This design was run with modified .lib files in place of the original ASAP7 PDK's. Gate delays, capacitances and power were changed (see the excerpt below), so these are not the results of the original ASAP7. The PDK's .lef, .gds and wire RC files are unchanged.

<file path="src/rtl/pll_reconfig_pkg.sv">
// Shared types and helpers for the rPLL reconfiguration sequencer.
package pll_reconfig_pkg;

  // Width of the relock and lock-loss event counters.
  localparam int STATS_W = 16;

  // Sequencer states.
  typedef enum logic [1:0] {
    APPLY = 2'd0,
    WAIT  = 2'd1,
    RUN   = 2'd2,
    FAIL  = 2'd3
  } state_e;

  // Bits needed to hold the values 0..n (never less than one bit).
  function automatic int cnt_w(input int n);
    if (n < 1) begin
      return 1;
    end else begin
      return $clog2(n + 1);
    end
  endfunction

endpackage

</file>
<file path="src/rtl/pll_lock_filter.sv">
// Lock qualifier: two-flop synchroniser for the raw PLL LOCK, followed by
// a counter. lock_ok is true in the cycle that completes STABLE_CYC
// consecutive synced-high cycles, and stays true while lock holds.
module pll_lock_filter
  import pll_reconfig_pkg::*;
#(
  parameter int STABLE_CYC = 256
) (
  input  logic clk,
  input  logic rst_n,
  input  logic lock_async,
  input  logic clr,
  output logic lock_sync,
  output logic lock_ok
);

  localparam int CW = cnt_w(STABLE_CYC);
  localparam logic [CW-1:0] SAT = CW'(STABLE_CYC - 1);

  logic          meta_q;
  logic          sync_q;
  logic [CW-1:0] cnt_q;
  logic [CW-1:0] cnt_d;

  // Bring the asynchronous LOCK into the reference-clock domain.
  always_ff @(posedge clk or negedge rst_n) begin
    if (!rst_n) begin
      meta_q <= 1'b0;
      sync_q <= 1'b0;
    end else begin
      meta_q <= lock_async;
      sync_q <= meta_q;
    end
  end

  // Count consecutive synced-high cycles; a low cycle or clr restarts it.
  always_comb begin
    cnt_d = cnt_q;
    if (clr || !sync_q) begin
      cnt_d = '0;
    end else if (cnt_q != SAT) begin
      cnt_d = cnt_q + 1'b1;
    end else begin
      cnt_d = cnt_q;
    end
  end

  // Stability counter register.
  always_ff @(posedge clk or negedge rst_n) begin
    if (!rst_n) begin
      cnt_q <= '0;
    end else begin
      cnt_q <= cnt_d;
    end
  end

  assign lock_sync = sync_q;
  assign lock_ok   = sync_q && (cnt_q == SAT);

endmodule

</file>
<file path="src/rtl/pll_reconfig_ctrl.sv">
// Sequencer for the Gowin rPLL dynamic input divider (IDSEL).
// Holds the PLL in reset while a new divider is applied, waits for a
// filtered lock, retries on timeout and falls back to the last divider
// that locked. Define PLL_RECONFIG_STATS_EN to build the saturating
// relock/lock-loss counters; otherwise those ports read zero.
module pll_reconfig_ctrl
  import pll_reconfig_pkg::*;
#(
  parameter int IDSEL_W          = 6,
  parameter int INIT_IDIV        = 0,
  parameter int MAX_IDIV         = 63,
  parameter int IDSEL_INVERT     = 1,
  parameter int RST_HOLD_CYC     = 16,
  parameter int LOCK_STABLE_CYC  = 256,
  parameter int LOCK_TIMEOUT_CYC = 65536,
  parameter int MAX_RETRY        = 3
) (
  input  logic               clk,
  input  logic               rst_n,
  input  logic               req_valid,
  output logic               req_ready,
  input  logic [IDSEL_W-1:0] req_div,
  input  logic               pll_lock,
  output logic               pll_reset,
  output logic [IDSEL_W-1:0] pll_idsel,
  output logic               locked,
  output logic               busy,
  output logic [IDSEL_W-1:0] cur_div,
  output logic               err_pulse,
  output logic               fallback,
  output logic               fail,
  output logic [STATS_W-1:0] relock_cnt,
  output logic [STATS_W-1:0] loss_cnt
);

  // One timer serves both the reset hold and the lock timeout.
  localparam int TMR_MAX = (LOCK_TIMEOUT_CYC > RST_HOLD_CYC) ? LOCK_TIMEOUT_CYC : RST_HOLD_CYC;
  localparam int TMR_W   = cnt_w(TMR_MAX);
  localparam int RTY_W   = cnt_w(MAX_RETRY);

  localparam logic [IDSEL_W-1:0] INIT_DIV  = IDSEL_W'(INIT_IDIV);
  localparam logic [IDSEL_W:0]   MAX_DIV   = (IDSEL_W + 1)'(MAX_IDIV);
  localparam logic [TMR_W-1:0]   HOLD_LAST = TMR_W'(RST_HOLD_CYC - 1);
  localparam logic [TMR_W-1:0]   TMO_LAST  = TMR_W'(LOCK_TIMEOUT_CYC - 1);
  localparam logic [RTY_W-1:0]   RTY_MAX   = RTY_W'(MAX_RETRY);

  // Gowin dynamic IDSEL takes the one's complement of the divider.
  function automatic logic [IDSEL_W-1:0] enc(input logic [IDSEL_W-1:0] d);
    if (IDSEL_INVERT != 0) begin
      return ~d;
    end else begin
      return d;
    end
  endfunction

  state_e             state_q, state_d;
  logic [TMR_W-1:0]   timer_q, timer_d;
  logic [RTY_W-1:0]   retry_q, retry_d;
  logic [IDSEL_W-1:0] target_q, target_d;
  logic [IDSEL_W-1:0] last_good_q, last_good_d;
  logic               fallback_q, fallback_d;
  logic               fail_q, fail_d;
  logic               err_q, err_d;
  logic               pll_reset_q, pll_reset_d;
  logic [IDSEL_W-1:0] idsel_q, idsel_d;
  logic               locked_q, locked_d;
  logic               busy_q, busy_d;
  logic               rdy_q, rdy_d;

  logic lock_sync_s;
  logic lock_ok_s;
  logic loss_s;
  logic accept_s;
  logic req_over_s;

  pll_lock_filter #(
    .STABLE_CYC (LOCK_STABLE_CYC)
  ) u_lock_filter (
    .clk        (clk),
    .rst_n      (rst_n),
    .lock_async (pll_lock),
    .clr        (state_q == APPLY),
    .lock_sync  (lock_sync_s),
    .lock_ok    (lock_ok_s)
  );

  // A lock drop in RUN wins over a request in the same cycle, so ready is
  // withdrawn combinationally from registered terms while lock is low.
  assign loss_s     = (state_q == RUN) && !lock_sync_s;
  assign req_ready  = rdy_q && !loss_s;
  assign accept_s   = req_valid && req_ready;
  assign req_over_s = ({1'b0, req_div} > MAX_DIV);

  // Next-state logic and next values of the registered outputs.
  always_comb begin
    state_d     = state_q;
    timer_d     = timer_q;
    retry_d     = retry_q;
    target_d    = target_q;
    last_good_d = last_good_q;
    fallback_d  = fallback_q;
    fail_d      = fail_q;
    err_d       = 1'b0;

    case (state_q)
      APPLY: begin
        if (timer_q == HOLD_LAST) begin
          state_d = WAIT;
          timer_d = '0;
        end else begin
          timer_d = timer_q + 1'b1;
        end
      end

      WAIT: begin
        if (lock_ok_s) begin
          state_d     = RUN;
          last_good_d = target_q;
          retry_d     = '0;
          timer_d     = '0;
        end else if (timer_q == TMO_LAST) begin
          err_d   = 1'b1;
          timer_d = '0;
          if (retry_q < RTY_MAX) begin
            retry_d = retry_q + 1'b1;
            state_d = APPLY;
          end else if (target_q != last_good_q) begin
            target_d   = last_good_q;
            retry_d    = '0;
            fallback_d = 1'b1;
            state_d    = APPLY;
          end else begin
            fail_d  = 1'b1;
            state_d = FAIL;
          end
        end else begin
          timer_d = timer_q + 1'b1;
        end
      end

      RUN, FAIL: begin
        if (loss_s) begin
          state_d = APPLY;
          timer_d = '0;
        end else if (accept_s) begin
          fail_d     = 1'b0;
          fallback_d = 1'b0;
          if (req_over_s) begin
            err_d = 1'b1;
          end else if (req_div == target_q) begin
            state_d = state_q;
          end else begin
            target_d = req_div;
            retry_d  = '0;
            timer_d  = '0;
            state_d  = APPLY;
          end
        end else begin
          state_d = state_q;
        end
      end

      default: begin
        state_d = APPLY;
        timer_d = '0;
      end
    endcase

    pll_reset_d = (state_d == APPLY);
    idsel_d     = enc(target_d);
    locked_d    = (state_d == RUN);
    busy_d      = (state_d == APPLY) || (state_d == WAIT);
    rdy_d       = (state_d == RUN) || (state_d == FAIL);
  end

  // State, bookkeeping and output registers; reset asserts pll_reset at once.
  always_ff @(posedge clk or negedge rst_n) begin
    if (!rst_n) begin
      state_q     <= APPLY;
      timer_q     <= '0;
      retry_q     <= '0;
      target_q    <= INIT_DIV;
      last_good_q <= INIT_DIV;
      fallback_q  <= 1'b0;
      fail_q      <= 1'b0;
      err_q       <= 1'b0;
      pll_reset_q <= 1'b1;
      idsel_q     <= enc(INIT_DIV);
      locked_q    <= 1'b0;
      busy_q      <= 1'b1;
      rdy_q       <= 1'b0;
    end else begin
      state_q     <= state_d;
      timer_q     <= timer_d;
      retry_q     <= retry_d;
      target_q    <= target_d;
      last_good_q <= last_good_d;
      fallback_q  <= fallback_d;
      fail_q      <= fail_d;
      err_q       <= err_d;
      pll_reset_q <= pll_reset_d;
      idsel_q     <= idsel_d;
      locked_q    <= locked_d;
      busy_q      <= busy_d;
      rdy_q       <= rdy_d;
    end
  end

  assign pll_reset = pll_reset_q;
  assign pll_idsel = idsel_q;
  assign locked    = locked_q;
  assign busy      = busy_q;
  assign cur_div   = target_q;
  assign err_pulse = err_q;
  assign fallback  = fallback_q;
  assign fail      = fail_q;

`ifdef PLL_RECONFIG_STATS_EN
  logic               enter_apply_s;
  logic [STATS_W-1:0] relock_q;
  logic [STATS_W-1:0] loss_q;

  assign enter_apply_s = (state_d == APPLY) && (state_q != APPLY);

  // Saturating event counters, cleared only by rst_n.
  always_ff @(posedge clk or negedge rst_n) begin
    if (!rst_n) begin
      relock_q <= '0;
      loss_q   <= '0;
    end else begin
      if (enter_apply_s && (relock_q != {STATS_W{1'b1}})) begin
        relock_q <= relock_q + 1'b1;
      end
      if (loss_s && (loss_q != {STATS_W{1'b1}})) begin
        loss_q <= loss_q + 1'b1;
      end
    end
  end

  assign relock_cnt = relock_q;
  assign loss_cnt   = loss_q;
`else
  assign relock_cnt = {STATS_W{1'b0}};
  assign loss_cnt   = {STATS_W{1'b0}};
`endif

endmodule

</file>
<file path="config.mk">
export PLATFORM = asap7
export DESIGN_NAME = pll_reconfig_ctrl
export DESIGN_NICKNAME = d
export VERILOG_FILES = /design/src/rtl/pll_reconfig_pkg.sv /design/src/rtl/pll_lock_filter.sv /design/src/rtl/pll_reconfig_ctrl.sv
export SDC_FILE = /design/constraint.sdc
export NUM_CORES = 1
export LEC_CHECK = 0
export CELL_PAD_IN_SITES_DETAIL_PLACEMENT = 1
export CELL_PAD_IN_SITES_GLOBAL_PLACEMENT = 1
export CORE_UTILIZATION = 40
export CORNER = TC
export DETAILED_ROUTE_END_ITERATION = 12
export DONT_BUFFER_PORTS = 1
export HOLD_SLACK_MARGIN = 8.0
export PLACE_DENSITY_LB_ADDON = 0.1
export RECOVER_POWER = 50
export SLEW_MARGIN = 20
export SYNTH_ARGS = -nofsm -noshare
export SYNTH_HDL_FRONTEND = slang
export SYNTH_SLANG_ARGS = --single-unit
export TC_NLDM_LIB_FILES = /design/modified/asap7sc7p5t_AO_RVT_TT_nldm_211120.lib /design/modified/asap7sc7p5t_INVBUF_RVT_TT_nldm_220122.lib /design/modified/asap7sc7p5t_OA_RVT_TT_nldm_211120.lib /design/modified/asap7sc7p5t_SIMPLE_RVT_TT_nldm_211120.lib /design/modified/asap7sc7p5t_SEQ_RVT_TT_nldm_220123.lib
</file>
<file path="constraint.sdc">
# times in ps, capacitances in fF
create_clock -name clk -period 540 [get_ports clk]
set_input_delay 162 -clock clk [delete_from_list [all_inputs] [get_ports clk]]
set_output_delay 162 -clock clk [all_outputs]
set_load 0.5 [all_outputs]
</file>
<file path="asap7_excerpts/config.mk">
# From asap7/config.mk (excerpt)
# The design's config.mk overrides what is set with ?=.
export DONT_USE_CELLS          = *x1p*_ASAP7* *xp*_ASAP7*
export DONT_USE_CELLS          += SDF* ICG*
export MIN_ROUTING_LAYER       ?= M2
export MIN_CLK_ROUTING_LAYER   ?= M4
export MAX_ROUTING_LAYER       ?= M7
</file>
<file path="asap7_excerpts/tech.lef">
# From asap7/lef/asap7_tech_1x_201209.lef (excerpt)
LAYER M2
  TYPE ROUTING ;
  DIRECTION HORIZONTAL ;
  WIDTH 0.018 ;
  PITCH 0.045 0.036 ;
END M2
LAYER M3
  TYPE ROUTING ;
  DIRECTION VERTICAL ;
  PITCH 0.036 ;
  WIDTH 0.018 ;
END M3
LAYER M4
  TYPE ROUTING ;
  DIRECTION HORIZONTAL ;
  PITCH 0.048 ;
  WIDTH 0.024 ;
END M4
LAYER M5
  TYPE ROUTING ;
  DIRECTION VERTICAL ;
  PITCH 0.048 ;
  WIDTH 0.024 ;
END M5
LAYER M6
  TYPE ROUTING ;
  DIRECTION HORIZONTAL ;
  PITCH 0.064 ;
  WIDTH 0.032 ;
END M6
LAYER M7
  TYPE ROUTING ;
  DIRECTION VERTICAL ;
  PITCH 0.064 ;
  WIDTH 0.032 ;
  TYPE ROUTING ;
  DIRECTION VERTICAL ;
END M7
# From asap7/lef/asap7sc7p5t_28_R_1x_220121a.lef (excerpt)
SITE asap7sc7p5t
  CLASS CORE ;
  SIZE 0.054 BY 0.270 ;
END asap7sc7p5t
</file>
<file path="asap7_excerpts/setRC.tcl">
# From asap7/setRC.tcl (excerpt)
# Resistance in kohm and capacitance in fF, per um of wire. Final timing uses extracted values instead.
set_layer_rc -layer M2 -resistance 4.62311E-02 -capacitance 1.84542E-01
set_layer_rc -layer M3 -resistance 3.63251E-02 -capacitance 1.53955E-01
set_layer_rc -layer M4 -resistance 2.03083E-02 -capacitance 1.89434E-01
set_layer_rc -layer M5 -resistance 1.93005E-02 -capacitance 1.71593E-01
set_layer_rc -layer M6 -resistance 1.18619E-02 -capacitance 1.76146E-01
set_layer_rc -layer M7 -resistance 1.25311E-02 -capacitance 1.47030E-01
set_wire_rc -signal -resistance 3.23151E-02 -capacitance 1.73323E-01
set_wire_rc -clock -resistance 5.13971E-02 -capacitance 1.44549E-01
</file>
<file path="asap7_excerpts/modified/cells.lib">
/* modified .lib: these are not the original PDK's values */
/* Excerpt of the modified library that the flow read. It holds, for a selection of cell families,
   the type with the most instances after synthesis of run 1. It also covers part of the worst setup
   path after layout of run 1. Some of that path's arcs have their delay table, with only the index
   points near the path's slews and loads. Further tables are examples, with their first few index
   points only. All files have the units and conditions of the first. Everything else is left out.
   */
/* /design/modified/asap7sc7p5t_AO_RVT_TT_nldm_211120.lib (modified) */
library (asap7sc7p5t_AO_RVT_TT_nldm_211120) {
  delay_model : table_lookup;
  capacitive_load_unit (1,ff);
  leakage_power_unit : "1pW";
  time_unit : "1ps";
  voltage_unit : "1V";
  nom_voltage : 0.7;
  lu_table_template (delay_template_7x7_x1) {
    variable_1 : input_net_transition;
    variable_2 : total_output_net_capacitance;
  }
  cell (AO21x1_ASAP7_75t_R) {
    area : 0.08748;
    leakage_power () {
      value : 179.573;
    }
    pin (Y) {
      direction : output;
      function : "(A1 * A2) + (B)";
      max_capacitance : 46.08;
      timing () {
        related_pin : "A1";
        timing_sense : positive_unate;
        timing_type : combinational;
        cell_rise (delay_template_7x7_x1) {
          index_1 ("5, 10");
          index_2 ("0.72, 1.44, 2.88");
          values ( \
            "14.8091, 17.7157, 22.9974", \
            "15.7931, 18.6983, 23.9752" \
          );
        }
      }
    }
    pin (A1) {
      direction : input;
      capacitance : 0.639429;
      rise_capacitance : 0.639429;
      fall_capacitance : 0.629601;
    }
    pin (A2) {
      direction : input;
      capacitance : 0.655523;
      rise_capacitance : 0.655523;
      fall_capacitance : 0.655051;
    }
    pin (B) {
      direction : input;
      capacitance : 0.656348;
      rise_capacitance : 0.649186;
      fall_capacitance : 0.656348;
    }
  }
}
/* /design/modified/asap7sc7p5t_INVBUF_RVT_TT_nldm_220122.lib (modified) */
library (asap7sc7p5t_INVBUF_RVT_TT_nldm_211120) {
  lu_table_template (delay_template_7x7_x1) {
    variable_1 : input_net_transition;
    variable_2 : total_output_net_capacitance;
  }
  power_lut_template (power_template_7x7_x1) {
    variable_1 : input_transition_time;
    variable_2 : total_output_net_capacitance;
  }
  cell (BUFx2_ASAP7_75t_R) {
    area : 0.0729;
    leakage_power () {
      value : 178.718;
    }
    pin (Y) {
      direction : output;
      function : "A";
      max_capacitance : 92.16;
      timing () {
        related_pin : "A";
        timing_sense : positive_unate;
        timing_type : combinational;
        cell_rise (delay_template_7x7_x1) {
          index_1 ("5, 10");
          index_2 ("1.44, 2.88");
          values ( \
            "17.4819, 20.9046", \
            "19.317, 22.6678" \
          );
        }
      }
      internal_power () {
        related_pin : "A";
        rise_power (power_template_7x7_x1) {
          index_1 ("5, 10");
          index_2 ("1.44, 2.88, 5.76");
          values ( \
            "0.208552, 0.218525, 0.227531", \
            "0.204178, 0.213323, 0.223522" \
          );
        }
      }
    }
    pin (A) {
      direction : input;
      capacitance : 0.496879;
      rise_capacitance : 0.496879;
      fall_capacitance : 0.496834;
    }
  }
  cell (INVx1_ASAP7_75t_R) {
    area : 0.04374;
    leakage_power () {
      value : 58.8326;
    }
    pin (Y) {
      direction : output;
      function : "!A";
      max_capacitance : 46.08;
      timing () {
        related_pin : "A";
        timing_sense : negative_unate;
        timing_type : combinational;
        cell_rise (delay_template_7x7_x1) {
          index_1 ("5, 10");
          index_2 ("0.72, 1.44");
          values ( \
            "6.97622, 9.93966", \
            "8.78635, 11.7321" \
          );
        }
      }
    }
    pin (A) {
      direction : input;
      capacitance : 0.706718;
      rise_capacitance : 0.706718;
      fall_capacitance : 0.706398;
    }
  }
}
/* /design/modified/asap7sc7p5t_OA_RVT_TT_nldm_211120.lib (modified) */
library (asap7sc7p5t_OA_RVT_TT_nldm_211120) {
  lu_table_template (delay_template_7x7_x1) {
    variable_1 : input_net_transition;
    variable_2 : total_output_net_capacitance;
  }
  power_lut_template (power_template_7x7_x1) {
    variable_1 : input_transition_time;
    variable_2 : total_output_net_capacitance;
  }
  cell (OA21x2_ASAP7_75t_R) {
    area : 0.10206;
    leakage_power () {
      value : 179.6;
    }
    pin (Y) {
      direction : output;
      function : "(A1 * B) + (A2 * B)";
      max_capacitance : 92.16;
      timing () {
        related_pin : "A2";
        timing_sense : positive_unate;
        timing_type : combinational;
        cell_rise (delay_template_7x7_x1) {
          index_1 ("20, 40, 80");
          index_2 ("1.44, 2.88");
          values ( \
            "31.8535, 36.5619", \
            "38.6815, 43.4544", \
            "47.6528, 52.462" \
          );
        }
      }
      internal_power () {
        related_pin : "B";
        when : "(!A1 * A2)";
        rise_power (power_template_7x7_x1) {
          index_1 ("5, 10");
          index_2 ("1.44, 2.88");
          values ( \
            "0.190512, 0.199718", \
            "0.18645, 0.195379" \
          );
        }
      }
    }
    pin (A1) {
      direction : input;
      capacitance : 0.499216;
      rise_capacitance : 0.49243;
      fall_capacitance : 0.499216;
    }
    pin (A2) {
      direction : input;
      capacitance : 0.526402;
      rise_capacitance : 0.525532;
      fall_capacitance : 0.526402;
    }
    pin (B) {
      direction : input;
      capacitance : 0.515389;
      rise_capacitance : 0.515389;
      fall_capacitance : 0.5086;
    }
  }
}
/* /design/modified/asap7sc7p5t_SIMPLE_RVT_TT_nldm_211120.lib (modified) */
library (asap7sc7p5t_SIMPLE_RVT_TT_nldm_211120) {
  lu_table_template (delay_template_7x7_x1) {
    variable_1 : input_net_transition;
    variable_2 : total_output_net_capacitance;
  }
  cell (AND3x1_ASAP7_75t_R) {
    area : 0.08748;
    leakage_power () {
      value : 114.866;
    }
    pin (Y) {
      direction : output;
      function : "(A * B * C)";
      max_capacitance : 46.08;
      timing () {
        related_pin : "A";
        timing_sense : positive_unate;
        timing_type : combinational;
        cell_rise (delay_template_7x7_x1) {
          index_1 ("5, 10");
          index_2 ("0.72, 1.44");
          values ( \
            "34.169, 40.0695", \
            "36.1904, 42.1648" \
          );
        }
      }
    }
    pin (A) {
      direction : input;
      capacitance : 0.60155;
      rise_capacitance : 0.600884;
      fall_capacitance : 0.60155;
    }
    pin (B) {
      direction : input;
      capacitance : 0.564075;
      rise_capacitance : 0.564075;
      fall_capacitance : 0.551923;
    }
    pin (C) {
      direction : input;
      capacitance : 0.563336;
      rise_capacitance : 0.563336;
      fall_capacitance : 0.550063;
    }
  }
  cell (NAND2x1_ASAP7_75t_R) {
    area : 0.08748;
    leakage_power () {
      value : 83.0243;
    }
    pin (Y) {
      direction : output;
      function : "(!A) + (!B)";
      max_capacitance : 46.08;
    }
    pin (A) {
      direction : input;
      capacitance : 0.891165;
      rise_capacitance : 0.891165;
      fall_capacitance : 0.858574;
    }
    pin (B) {
      direction : input;
      capacitance : 0.891298;
      rise_capacitance : 0.889959;
      fall_capacitance : 0.891298;
    }
  }
  cell (NAND2x2_ASAP7_75t_R) {
    area : 0.1458;
    pin (Y) {
      direction : output;
      function : "(!A) + (!B)";
      max_capacitance : 92.16;
      timing () {
        related_pin : "B";
        timing_sense : negative_unate;
        timing_type : combinational;
        cell_rise (delay_template_7x7_x1) {
          index_1 ("40, 80");
          index_2 ("5.76, 11.52");
          values ( \
            "38.8059, 54.1952", \
            "52.7733, 72.2436" \
          );
        }
      }
    }
    pin (A) {
      direction : input;
      capacitance : 1.72985;
      rise_capacitance : 1.72985;
      fall_capacitance : 1.66279;
    }
    pin (B) {
      direction : input;
      capacitance : 1.83557;
      rise_capacitance : 1.83433;
      fall_capacitance : 1.83557;
    }
  }
  cell (NOR2x1_ASAP7_75t_R) {
    area : 0.08748;
    leakage_power () {
      value : 78.7803;
    }
    pin (Y) {
      direction : output;
      function : "(!A * !B)";
      max_capacitance : 46.08;
      timing () {
        related_pin : "A";
        timing_sense : negative_unate;
        timing_type : combinational;
        cell_rise (delay_template_7x7_x1) {
          index_1 ("5, 10");
          index_2 ("0.72, 1.44, 2.88");
          values ( \
            "8.64141, 11.2537, 16.3999", \
            "10.0414, 12.6743, 17.8473" \
          );
        }
      }
    }
    pin (A) {
      direction : input;
      capacitance : 1.09148;
      rise_capacitance : 1.05048;
      fall_capacitance : 1.09148;
    }
    pin (B) {
      direction : input;
      capacitance : 1.10873;
      rise_capacitance : 1.10873;
      fall_capacitance : 1.10603;
    }
  }
  cell (OR3x1_ASAP7_75t_R) {
    area : 0.08748;
    leakage_power () {
      value : 133.362;
    }
    pin (Y) {
      direction : output;
      function : "(A) + (B) + (C)";
      max_capacitance : 46.08;
    }
    pin (A) {
      direction : input;
      capacitance : 0.508698;
      rise_capacitance : 0.508698;
      fall_capacitance : 0.506894;
    }
    pin (B) {
      direction : input;
      capacitance : 0.475633;
      rise_capacitance : 0.465899;
      fall_capacitance : 0.475633;
    }
    pin (C) {
      direction : input;
      capacitance : 0.475879;
      rise_capacitance : 0.465237;
      fall_capacitance : 0.475879;
    }
  }
  cell (OR4x1_ASAP7_75t_R) {
    area : 0.10206;
    pin (Y) {
      direction : output;
      function : "(A) + (B) + (C) + (D)";
      max_capacitance : 46.08;
      timing () {
        related_pin : "C";
        timing_sense : positive_unate;
        timing_type : combinational;
        cell_fall (delay_template_7x7_x1) {
          index_1 ("40, 80");
          index_2 ("0.72, 1.44, 2.88");
          values ( \
            "62.2079, 68.1135, 77.6518", \
            "70.9118, 77.0811, 86.9919" \
          );
        }
      }
      timing () {
        related_pin : "D";
        timing_sense : positive_unate;
        timing_type : combinational;
        cell_fall (delay_template_7x7_x1) {
          index_1 ("20, 40, 80");
          index_2 ("1.44, 2.88, 5.76");
          values ( \
            "63.2607, 72.8267, 88.8424", \
            "68.1912, 77.7087, 93.7194", \
            "75.4761, 85.3711, 101.643" \
          );
        }
      }
    }
    pin (A) {
      direction : input;
      capacitance : 0.51271;
      rise_capacitance : 0.51271;
      fall_capacitance : 0.509548;
    }
    pin (B) {
      direction : input;
      capacitance : 0.474595;
      rise_capacitance : 0.465324;
      fall_capacitance : 0.474595;
    }
    pin (C) {
      direction : input;
      capacitance : 0.471088;
      rise_capacitance : 0.461845;
      fall_capacitance : 0.471088;
    }
    pin (D) {
      direction : input;
      capacitance : 0.48782;
      rise_capacitance : 0.477121;
      fall_capacitance : 0.48782;
    }
  }
  cell (TIEHIx1_ASAP7_75t_R) {
    area : 0.04374;
    leakage_power () {
      value : 1.23633;
    }
    pin (H) {
      direction : output;
      function : "1";
    }
  }
  cell (XOR2x2_ASAP7_75t_R) {
    area : 0.16038;
    leakage_power () {
      value : 330.227;
    }
    pin (Y) {
      direction : output;
      function : "(A * !B) + (!A * B)";
      max_capacitance : 92.16;
      timing () {
        related_pin : "A";
        timing_sense : positive_unate;
        timing_type : combinational;
        when : "!B";
        cell_rise (delay_template_7x7_x1) {
          index_1 ("5, 10");
          index_2 ("1.44, 2.88");
          values ( \
            "20.1577, 23.5763", \
            "21.2133, 24.6296" \
          );
        }
      }
    }
    pin (A) {
      direction : input;
      capacitance : 0.810337;
      rise_capacitance : 0.738449;
      fall_capacitance : 0.810337;
    }
    pin (B) {
      direction : input;
      capacitance : 0.855387;
      rise_capacitance : 0.855387;
      fall_capacitance : 0.848617;
    }
  }
}
/* /design/modified/asap7sc7p5t_SEQ_RVT_TT_nldm_220123.lib (modified) */
library (asap7sc7p5t_SEQ_RVT_TT_nldm_220123) {
  lu_table_template (delay_template_7x7) {
    variable_1 : input_net_transition;
    variable_2 : total_output_net_capacitance;
  }
  power_lut_template (passive_power_template_7x1) {
    variable_1 : input_transition_time;
  }
  cell (DFFASRHQNx1_ASAP7_75t_R) {
    area : 0.37908;
    leakage_power () {
      value : 222.187;
    }
    pin (QN) {
      direction : output;
      function : "IQN";
      max_capacitance : 46.08;
      timing () {
        related_pin : "CLK";
        timing_sense : non_unate;
        timing_type : rising_edge;
        cell_fall (delay_template_7x7) {
          index_1 ("20, 40");
          index_2 ("1.44, 2.88");
          values ( \
            "91.6645, 104.844", \
            "99.8788, 113.062" \
          );
        }
      }
    }
    pin (CLK) {
      direction : input;
      capacitance : 0.546221;
      rise_capacitance : 0.546221;
      fall_capacitance : 0.544093;
      internal_power () {
        when : "(!D * !RESETN * !SETN * !QN)";
        rise_power (passive_power_template_7x1) {
          index_1 ("5, 10");
          values ( \
            "0.267014, 0.264108" \
          );
        }
      }
    }
    pin (D) {
      direction : input;
      capacitance : 0.662781;
      rise_capacitance : 0.662781;
      fall_capacitance : 0.659331;
    }
    pin (RESETN) {
      direction : input;
      capacitance : 0.872952;
      rise_capacitance : 0.872952;
      fall_capacitance : 0.870042;
    }
    pin (SETN) {
      direction : input;
      capacitance : 1.27375;
      rise_capacitance : 1.27114;
      fall_capacitance : 1.27375;
    }
    ff (IQN,IQNN) {
      clear : "!SETN";
      clocked_on : "CLK";
      next_state : "!D";
      preset : "!RESETN";
    }
  }
}
</file>
# results with the modified .lib
# Yosys cells after proc, flatten, opt, wreduce, memory -nomap -nowiden
# Index checks and enable logic that the tools add are counted.
totals:
  reg_bits: 57
  input_bits: 10
  output_inout_bits: 51
op_classes:
  reduce_logical: 19
  n_lt_le_gt_ge: 1
  n_bitwise: 1
  n_mux: 49
  n_eq_ne: 24
  add_sub_neg: 3
op_table:
  columns: ["op", "n"]
  rows:
  - ["17-bit two-way mux", 6]
  - ["17-bit one-hot mux with 3 select lines", 1]
  - ["6-bit two-way mux", 7]
  - ["2-bit two-way mux", 15]
  - ["9-bit two-way mux", 2]
  - ["17-bit by 1-bit adder with 17-bit output (second input constant)", 1]
  - ["17-bit by 16-bit equality test with 1-bit output (second input constant)", 1]
  - ["17-bit by 4-bit equality test with 1-bit output (second input constant)", 1]
  - ["2-bit inequality test (second input constant)", 8]
  - ["7-bit AND reduction", 2]
  - ["1-bit two-way mux", 13]
  - ["6-bit one-hot mux with 2 select lines", 1]
  - ["9-bit by 1-bit adder with 9-bit output (second input constant)", 1]
  - ["9-bit by 8-bit equality test with 1-bit output (second input constant)", 1]
  - ["3-bit inequality test (second input constant)", 3]
  - ["9-bit by 8-bit inequality test with 1-bit output (second input constant)", 1]
  - ["2-bit equality test (second input constant)", 4]
  - ["6-bit equality test", 1]
  - ["6-bit inequality test", 1]
  - ["6-bit inverter", 1]
  - ["2-bit one-hot mux with 3 select lines", 1]
  - ["6-bit AND reduction", 1]
  - ["2-bit by 1-bit equality test with 1-bit output (second input constant)", 2]
  - ["1-bit logical AND", 4]
  - ["other kinds (11)", 18]

# Logic depth before layout (Yosys ltp)
# Gate-level depths: netlist of run 1.
logic_depth:
  depth_word: 10
  depth_mapped: 9

# By module
# From an unflattened synthesis of run 1, not the netlist that was laid out.
unflattened:
  cells_unflattened: 332
  hier_area_um2: 47.035
by_module_without_submodules:
  columns: ["mod", "cells_per_inst", "seq_area_each_um2", "instances", "area_per_inst_um2"]
  rows:
  - ["pll_reconfig_ctrl", 275, 17.059, 1, 38.433]
  - ["pll_lock_filter", 57, 4.170, 1, 8.602]

# Worst setup path before layout of run 1
# Ideal clock, no wire load.
synth_timing:
  kind: "flip-flop to flip-flop"
  start: "register timer_q[4]"
  end: "register idsel_q[4] (netlist: pll_idsel[4])"
  stages_incl_launch_ff: 9
  arrival_time_ps: 471.4
  path_slack_ps: 36.1
  synth_period_minus_slack_ps: 503.9
  setup_ps: 32.5
  path_cell_list: "DFFASRHQNx1 -> OR4x1 -> OR3x2 -> OR3x2 -> OR4x1 -> BUFx6f -> NAND2x2 -> BUFx6f -> OA21x2"
synth_via:
  elab_chain_len: 5
synth_lines:
  columns: ["item", "line_no", "text"]
  rows:
  - ["from (decl)", "pll_reconfig_ctrl.sv:57", "logic [TMR_W-1:0] timer_q, timer_d;"]
  - ["from (signal assigned)", "pll_reconfig_ctrl.sv:194", "timer_q <= timer_d;"]
  - ["17-bit by 16-bit equality test with 1-bit output", "pll_reconfig_ctrl.sv:121", "end else if (timer_q == TMO_LAST) begin"]
  - ["6-bit two-way mux", "pll_reconfig_ctrl.sv:121", null]
  - ["6-bit two-way mux", "pll_reconfig_ctrl.sv:116", "if (lock_ok_s) begin"]
  - ["6-bit one-hot mux with 2 select lines", "pll_reconfig_ctrl.sv:105", "case (state_q)"]
  - ["6-bit inverter", "pll_reconfig_ctrl.sv:50", "return ~d;"]
  - ["net idsel_d[4]", "pll_reconfig_ctrl.sv:65", "logic [IDSEL_W-1:0] idsel_q, idsel_d;"]
  - ["to (signal assigned)", "pll_reconfig_ctrl.sv:188", "idsel_q <= enc(INIT_DIV);"]
  - ["to (signal assigned)", "pll_reconfig_ctrl.sv:202", "idsel_q <= idsel_d;"]
  - ["to (decl)", "pll_reconfig_ctrl.sv:65", null]
# The timed path passes the listed nets, and every way through them passes these cells.
# A chain may end at the register's enable or synchronous reset.

# Final worst setup path of run 1
layout_timing:
  start: "register timer_q[2]"
  end: "register idsel_q[3] (netlist: pll_idsel[3])"
# The elaborated chain is that of the path after synthesis.

# The excerpt's cells in the synthesized netlist of run 1
synth_cells_by_type:
  columns: ["cell", "n", "total_area_um2"]
  rows:
  - ["DFFASRHQNx1", 56, 21.228]
  - ["BUFx2", 42, 3.062]
  - ["INVx1", 34, 1.487]
  - ["NAND2x1", 24, 2.100]
  - ["OA21x2", 21, 2.143]
  - ["AND3x1", 17, 1.487]
  - ["XOR2x2", 11, 1.764]
  - ["OR3x1", 11, 0.962]
  - ["OR4x1", 10, 1.021]
  - ["NOR2x1", 7, 0.612]
  - ["AO21x1", 6, 0.525]
  - ["NAND2x2", 1, 0.146]
  - ["TIEHIx1", 1, 0.044]
  - ["types not in the excerpt (19)", 76, 8.908]
  - ["all cells", 317, 45.490]

# Worst setup path after layout of run 1, arc by arc
# Loads are pin plus wire capacitance. Wire resistance can move a delay away from a plain table lookup.
layout_launch:
  kind: "flip-flop to flip-flop"
  launch_clk_at_ps: 61.7
layout_path_arcs:
  columns: ["cell", "pins", "edges", "wire_delay_in_ps", "in_slew_ps", "fanout", "output_load_fF", "cell_delay_ps", "out_arrival_ps"]
  rows:
  - ["DFFASRHQNx1", "CLK->QN", "rise->fall", 0.0, 34.4, 3, 2.57, 107.8, 169.6]
  - ["OR4x1", "C->Y", "fall->fall", 0.2, 52.8, 2, 1.31, 69.9, 239.7]
  - ["OR3x2", "B->Y", "fall->fall", 0.1, 27.1, 6, 3.47, 65.2, 304.9]
  - ["OR3x2", "B->Y", "fall->fall", 0.4, 32.8, 6, 4.88, 71.8, 377.1]
  - ["OR4x1", "D->Y", "fall->fall", 0.6, 40.0, 2, 2.66, 76.1, 453.7]
  - ["NAND2x2", "B->Y", "fall->rise", 0.3, 42.1, 12, 10.16, 50.9, 504.9]
  - ["OA21x2", "A2->Y", "rise->rise", 1.1, 71.8, 1, 0.72, 43.4, 549.5]
layout_capture:
  arrival_time_ps: 549.5
  t_required_ps: 581.1
  path_slack_ps: 31.5

# results with the modified .lib
==> flow_metrics.tcl, run 1 <==
set metrics [dict create \
    outcome "finished clean" \
    fin_worst_hold_slack_ps 55.37 \
    slowest_stage "DFFASRHQNx1" \
    max_cap_viol_count 0 \
    place_inst 452 \
    place_congestion 0.5133 \
    root_buffer "BUFx4" \
    synth.cell_area_um2 45.49 \
    async_reset_ff_frac 1.000 \
    synth_comb_area_leader "simple AND/OR/NAND/NOR gates" \
    setup_slack_ps 31.55 \
    vias_per_cell 6.011 \
    stdcell_count 460 \
    fin_util 0.4490 \
    crit_required_ps 581 \
    cellPowerDensity_nw_per_um2 5351 \
    ff2ff_path_depth 6 \
    min_path_type "in -> async" \
    drt_iter0_drc 63 \
    wl_m3_um 397 \
    m4_length_um 69 \
    clock-sinks 56 \
    rsz0062_at_grt "false" \
    insertion_delay_ps 64 \
    worst_pin_slew_ps 96.26 \
    regToRegEndpoint "pll_idsel[3]" \
    cts_resized 0 \
    finalSetupTns_ps 0 \
    overflow 0 \
    p_leak_nw 36.15 \
    critPathLaunchType "flop" \
    clock_skew_ps 6.334 \
    die_w_um 12.66 \
    die_area_um2 160.4 \
    cp-end-kind "flop" \
    cts_tree "built" \
    netlist_instances 317 \
    arrival_ps 550 \
    synth_warnings 1 \
    vdd_drop_max_mv 1.770 \
    post-route-min-period_ps 508.5 \
    synth_simple_gate_area_frac 0.2231 \
    r2r-start "timer_q[2]" \
    rrSetupSlack_ps 32 \
    fin_crit_sh 0.9416 \
    num_rows 39 \
    multiInputGateArea_um2 19.26 \
    post-cts-setup-buffer-count 0 \
    grt_max_degree 57 \
    fp.dieH_um 12.66 \
    hold_viol 0 \
    cp_cell_sequence "OR4x1 -> OR3x2 -> OR3x2 -> OR4x1 -> NAND2x2 -> OA21x2" \
    synthToLayoutAreaGrowth_pct 10.58 \
    synth_seq_cells 56 \
    yosys_most_used_dff "DFFASRHQNx1" \
    place_area_um2 49.48 \
    synth.largest_area_cell "DFFASRHQNx1" \
    postRouteAntennaNets 0 \
    avgSynthCellArea_um2 0.1435 \
    relSlewSlack 0.6992 \
    io_buffers 0 \
    synthTopCellsByArea "DFFASRHQNx1, BUFx2, OA21x2" \
    post-place-ws_ps 30.74 \
    drc 0 \
    seq_area_um2 21.23 \
    n_fill_cell 747 \
    htreeDepth 2 \
    worst-path-max-fanout 12 \
    grt_pass1_wl_mm 1.292 \
    synth_xor_area_frac 0.07404 \
    drive_gt1_frac 0.2461 \
    io-pin-count 61 \
    finalSetupViolations 0 \
    routed_wirelength_um 802 \
    synth_top_area_frac 0.4667 \
    numCtsBuffers 5 \
    crit_type "reg -> reg" \
    max_stage_delay_ps 108 \
    yosys.cell_types.count 32 \
    start_util 0.4061 \
    nets 391 \
    n_antenna_cell 0 \
    clk_pin_slew_worst_paths_ps 35 \
    grt_pass1_vias 2624 \
    wl_m2_um 313 \
    max_freq_ghz 1.967 \
    hpwl_um 605.1 \
    num_vias 2765 \
    wl_per_cell_um 1.743 \
    core_region_area_um2 112.0 \
    clock_path_buffers 2 \
    slew_viol_final 0 \
    synth_compound_area_frac 0.1263 \
    synthAdderAreaFrac 0 \
    finalPower_mw 0.2692 \
    ys_seq_area_frac 0.4667 \
    grtUsageTotal 0.06199 \
    postCtsHoldBufs 0 \
    drt-pass1-iter-count 3 \
    fin_area_um2 50.30 \
]
==> flip-flops by register name (all words and copies together) (netlist names), 2 cells and up <==
register             count
last_good_q              6
pll_idsel                6
cur_div                  6
retry_q                  2
u_lock_filter.cnt_q      9
timer_q                 17
==> Yosys cell counts (5+ instances only) <==
library cell,n
OR4x1,10
OAI21x1,18
NAND2x1,24
AO21x1,6
OA21x2,21
NOR2x1,7
DFFASRHQNx1,56
XNOR2x2,10
AND3x1,17
BUFx2,42
AND2x2,13
AND4x1,5
OR3x1,11
XOR2x2,11
INVx1,34
OR2x2,6
==> worst max-delay path by stage <==
stage / end / slack (ps) / startpoint / depth (start not counted)
finish: pll_idsel[3] / 32 / timer_q[2] / 6
global route: pll_idsel[4] / 17 / timer_q[2] / 6
CTS: pll_idsel[3] / 29 / timer_q[2] / 6
detailed placement: pll_idsel[1] / 31 / timer_q[7] / 6
global placement: pll_idsel[4] / 37 / timer_q[7] / 6
floorplan: pll_idsel[4] / 36 / timer_q[4] / 8
==> power by group <==
group / leakage, nW / switching [mW] / internal (mW)
clock: 1.29 / 0.0448 / 0.0282
sequential: 6.76 / 0.0130 / 0.103
combinational: 28.1 / 0.0429 / 0.0372
total: 36.2 / 0.101 / 0.168
==> cells by family (layout without fill, tap and decap cells) <==
| family | count (synthesis) | count (layout) |
|---|---|---|
| other | 2 | 88 |
| and+or+nand+nor | 106 | 106 |
| AOI/OAI and AO/OA | 53 | 53 |
| buffers and inverters | 79 | 58 |
| DFF | 56 | 56 |
| xor gates and xnor gates | 21 | 21 |
==> cell type report <==
| class | instances | share of cell area |
|---|---|---|
| clock buffers | 6 | 0.01304 |
| clock inverters | 2 | 0.003478 |
| inverters | 35 | 0.03101 |
| multi-input cells | 180 | 0.3829 |
| flip-flops and latches | 56 | 0.4220 |
| well taps | 78 | 0.04522 |
| tie cells | 88 | 0.07652 |
| repair buffers | 15 | 0.02580 |
==> worst max-delay path, delay by kind of cell, from the launching register on <==
kind               cells  cell delay (ps)
and+or+nand+nor        5              334
DFF                    1              108
AOI/OAI and AO/OA      1               43
==> routing by layer <==
metal,global-route usage,vias to the layer above,part of all wire
M6,0,0,0
M7,0,-,0
M3,0.1249,134,0.50
M5,0.01724,0,0.027
M1,-,1044,-
M2,0.1351,1548,0.39
M4,0.02675,39,0.086
==> cell usage in the layout, fill, tap and decap left out, types with 7 or more instances in the layout <==
cell type,Yosys,final
DFFASRHQNx1,56,56
TIEHIx1,1,56
INVx1,34,34
TIELOx1,1,32
NAND2x1,24,24
OA21x2,21,21
OAI21x1,18,18
AND3x1,17,17
BUFx3,0,14
AND2x2,13,13
OR3x1,11,11
XOR2x2,11,11
XNOR2x2,10,10
OR4x1,10,10
NOR2x1,7,7
No activity file was read; power rests on OpenSTA's default activity.
==> run 2, diff against run 1 <==
- GPL_TIMING_DRIVEN: default -> 0
- clock period: 540 -> 620 ps (I/O delays scaled with it)
# results with the modified .lib
==> flow_metrics.tcl, run 2 (synthesized netlist as in run 1, its figures left out) <==
set metrics [dict create \
    top_register "timer_q" \
    power.switching_mw 0.08790 \
    p_sw_frac 0.3717 \
    core_region_area_um2 112.0 \
    post-route-min-period_ps 541.6 \
    routed_wirelength_um 797 \
    io-pin-count 61 \
    num_vias 2832 \
    die_w_um 12.66 \
    largest_register_ffs 17 \
    multiInputGateArea_um2 19.26 \
    grt_pass1_wl_mm 1.316 \
    worst_pin_slew_ps 123.9 \
    finalPower_mw 0.2365 \
    drc 0 \
    clockPowerShare 0.268 \
    vias_per_cell 5.791 \
    crit_type "reg -> reg" \
    cts_tree "built" \
    grt_pass1_vias 2797 \
    worst-path-max-fanout 10 \
    top_regs "timer_q: 17 flops, u_lock_filter.cnt_q: 9 flops" \
    n_antenna_cell 0 \
    num_rows 39 \
    critPathLaunchType "flop" \
    insertion_delay_ps 64 \
    clk_pin_slew_worst_paths_ps 35 \
    max_freq_ghz 1.847 \
    fin_crit_sh 0.8735 \
    power.internal_mw 0.1485 \
    grtUsageTotal 0.06259 \
    start_util 0.4061 \
    outcome "finished clean" \
    arrival_ps 582 \
    seq_area_um2 21.23 \
    startpoint "timer_q[4]" \
    synthToLayoutAreaGrowth_pct 15.10 \
    min_path_type "reg -> reg" \
    post-cts-setup-buffer-count 0 \
    slew_viol_final 0 \
    place_area_um2 51.53 \
    hpwl_um 607.6 \
    postRouteAntennaNets 0 \
    htreeDepth 2 \
    cp-end-kind "flop" \
    p_leak_nw 40.80 \
    nets 420 \
    finalSetupTns_ps 0 \
    power_frac_seq 0.432 \
    grt_max_degree 57 \
    hold_viol 0 \
    r2r-start "timer_q[4]" \
    finalSetupViolations 0 \
    n_fill_cell 775 \
    cts_resized 0 \
    drt-pass1-iter-count 3 \
    cellPowerDensity_nw_per_um2 4517 \
    clock-sinks 56 \
    die_area_um2 160.4 \
    crit_required_ps 661 \
    place_congestion 0.5276 \
    p_comb_frac 0.300 \
    max_cap_viol_count 0 \
    drive_gt1_frac 0.2993 \
    clock_skew_ps 6.225 \
    root_buffer "BUFx4" \
    wl_per_cell_um 1.630 \
    overflow 0 \
    numCtsBuffers 5 \
    fin_area_um2 52.36 \
    relSlewSlack 0.6128 \
    io_buffers 0 \
    vdd_drop_max_mv 1.807 \
    drt_iter0_drc 56 \
    final_cell_mix "DFFASRHQNx1, TIEHIx1, BUFx2" \
    clock_path_buffers 2 \
    rsz0062_at_grt "false" \
    postCtsHoldBufs 0 \
    fp.dieH_um 12.66 \
    hp-start "u_lock_filter.meta_q" \
]
## run 2: cell types whose count changed in the layout (fill, tap and decap cells not counted), sizes merged
cell and change:
BUF +29
## run 2: final cells by class
cell class	instances	area share
inverters	35	0.02980
plain buffers	44	0.06405
multi-input cells	180	0.3679
tie cells	88	0.07352
well taps	78	0.04344
flip-flops and latches	56	0.4055
clock buffers	6	0.01253
clock inverters	2	0.003342
## run 2: power groups by stage
stage	logic [mW]	registers (mW)	clock network, mW
6_report	0.0709	0.102	0.0634
2_1_floorplan	0.0650	0.103	0
5_1_grt	0.0753	0.103	0.0680
4_1_cts	0.0712	0.102	0.0651
3_3_place_gp	0.0704	0.105	0
3_5_place_dp	0.0710	0.105	0
## run 2: through the flow
step                std cells    util  hold slack [ps]  setup slack (ps)
finish                    489  0.4674            68.59             78.44
global route              489  0.4674            70.55             63.97
CTS                       489  0.4674            68.60             78.17
detailed placement        481  0.4600            70.35             83.11
global placement          481  0.4600            70.73             85.30
floorplan                 403       -            66.98             116.1
## run 2: final timing paths
check | endpoint | slack [ps] | cells past startpoint
worst min register to register | u_lock_filter.lock_sync | 69 | 1
worst max-delay path | pll_idsel[3] | 78 | 8
min in group asynchronous | timer_q[1] | 79 | 0
max in group asynchronous | busy | 447 | 0
worst min-delay path | u_lock_filter.lock_sync | 69 | 1
worst max register to register | pll_idsel[3] | 78 | 8
## run 2: routing by layer
metal / track usage / wire, µm / up-vias
M7: 0 / 0 / -
M6: 0 / 0 / 0
M5: 0.01901 / 25 / 0
M2: 0.1337 / 320 / 1590
M3: 0.1276 / 397 / 104
M4: 0.02650 / 54 / 36
M1: - / - / 1102
## run 2: critical path, cell delays in order (launching register included)
cell	delay, ps
DFFASRHQNx1	125
OR4x1	80
OR3x2	68
OR3x2	73
OR4x1	67
BUFx6f	27
NAND2x2	18
BUFx6f	27
OA21x2	30
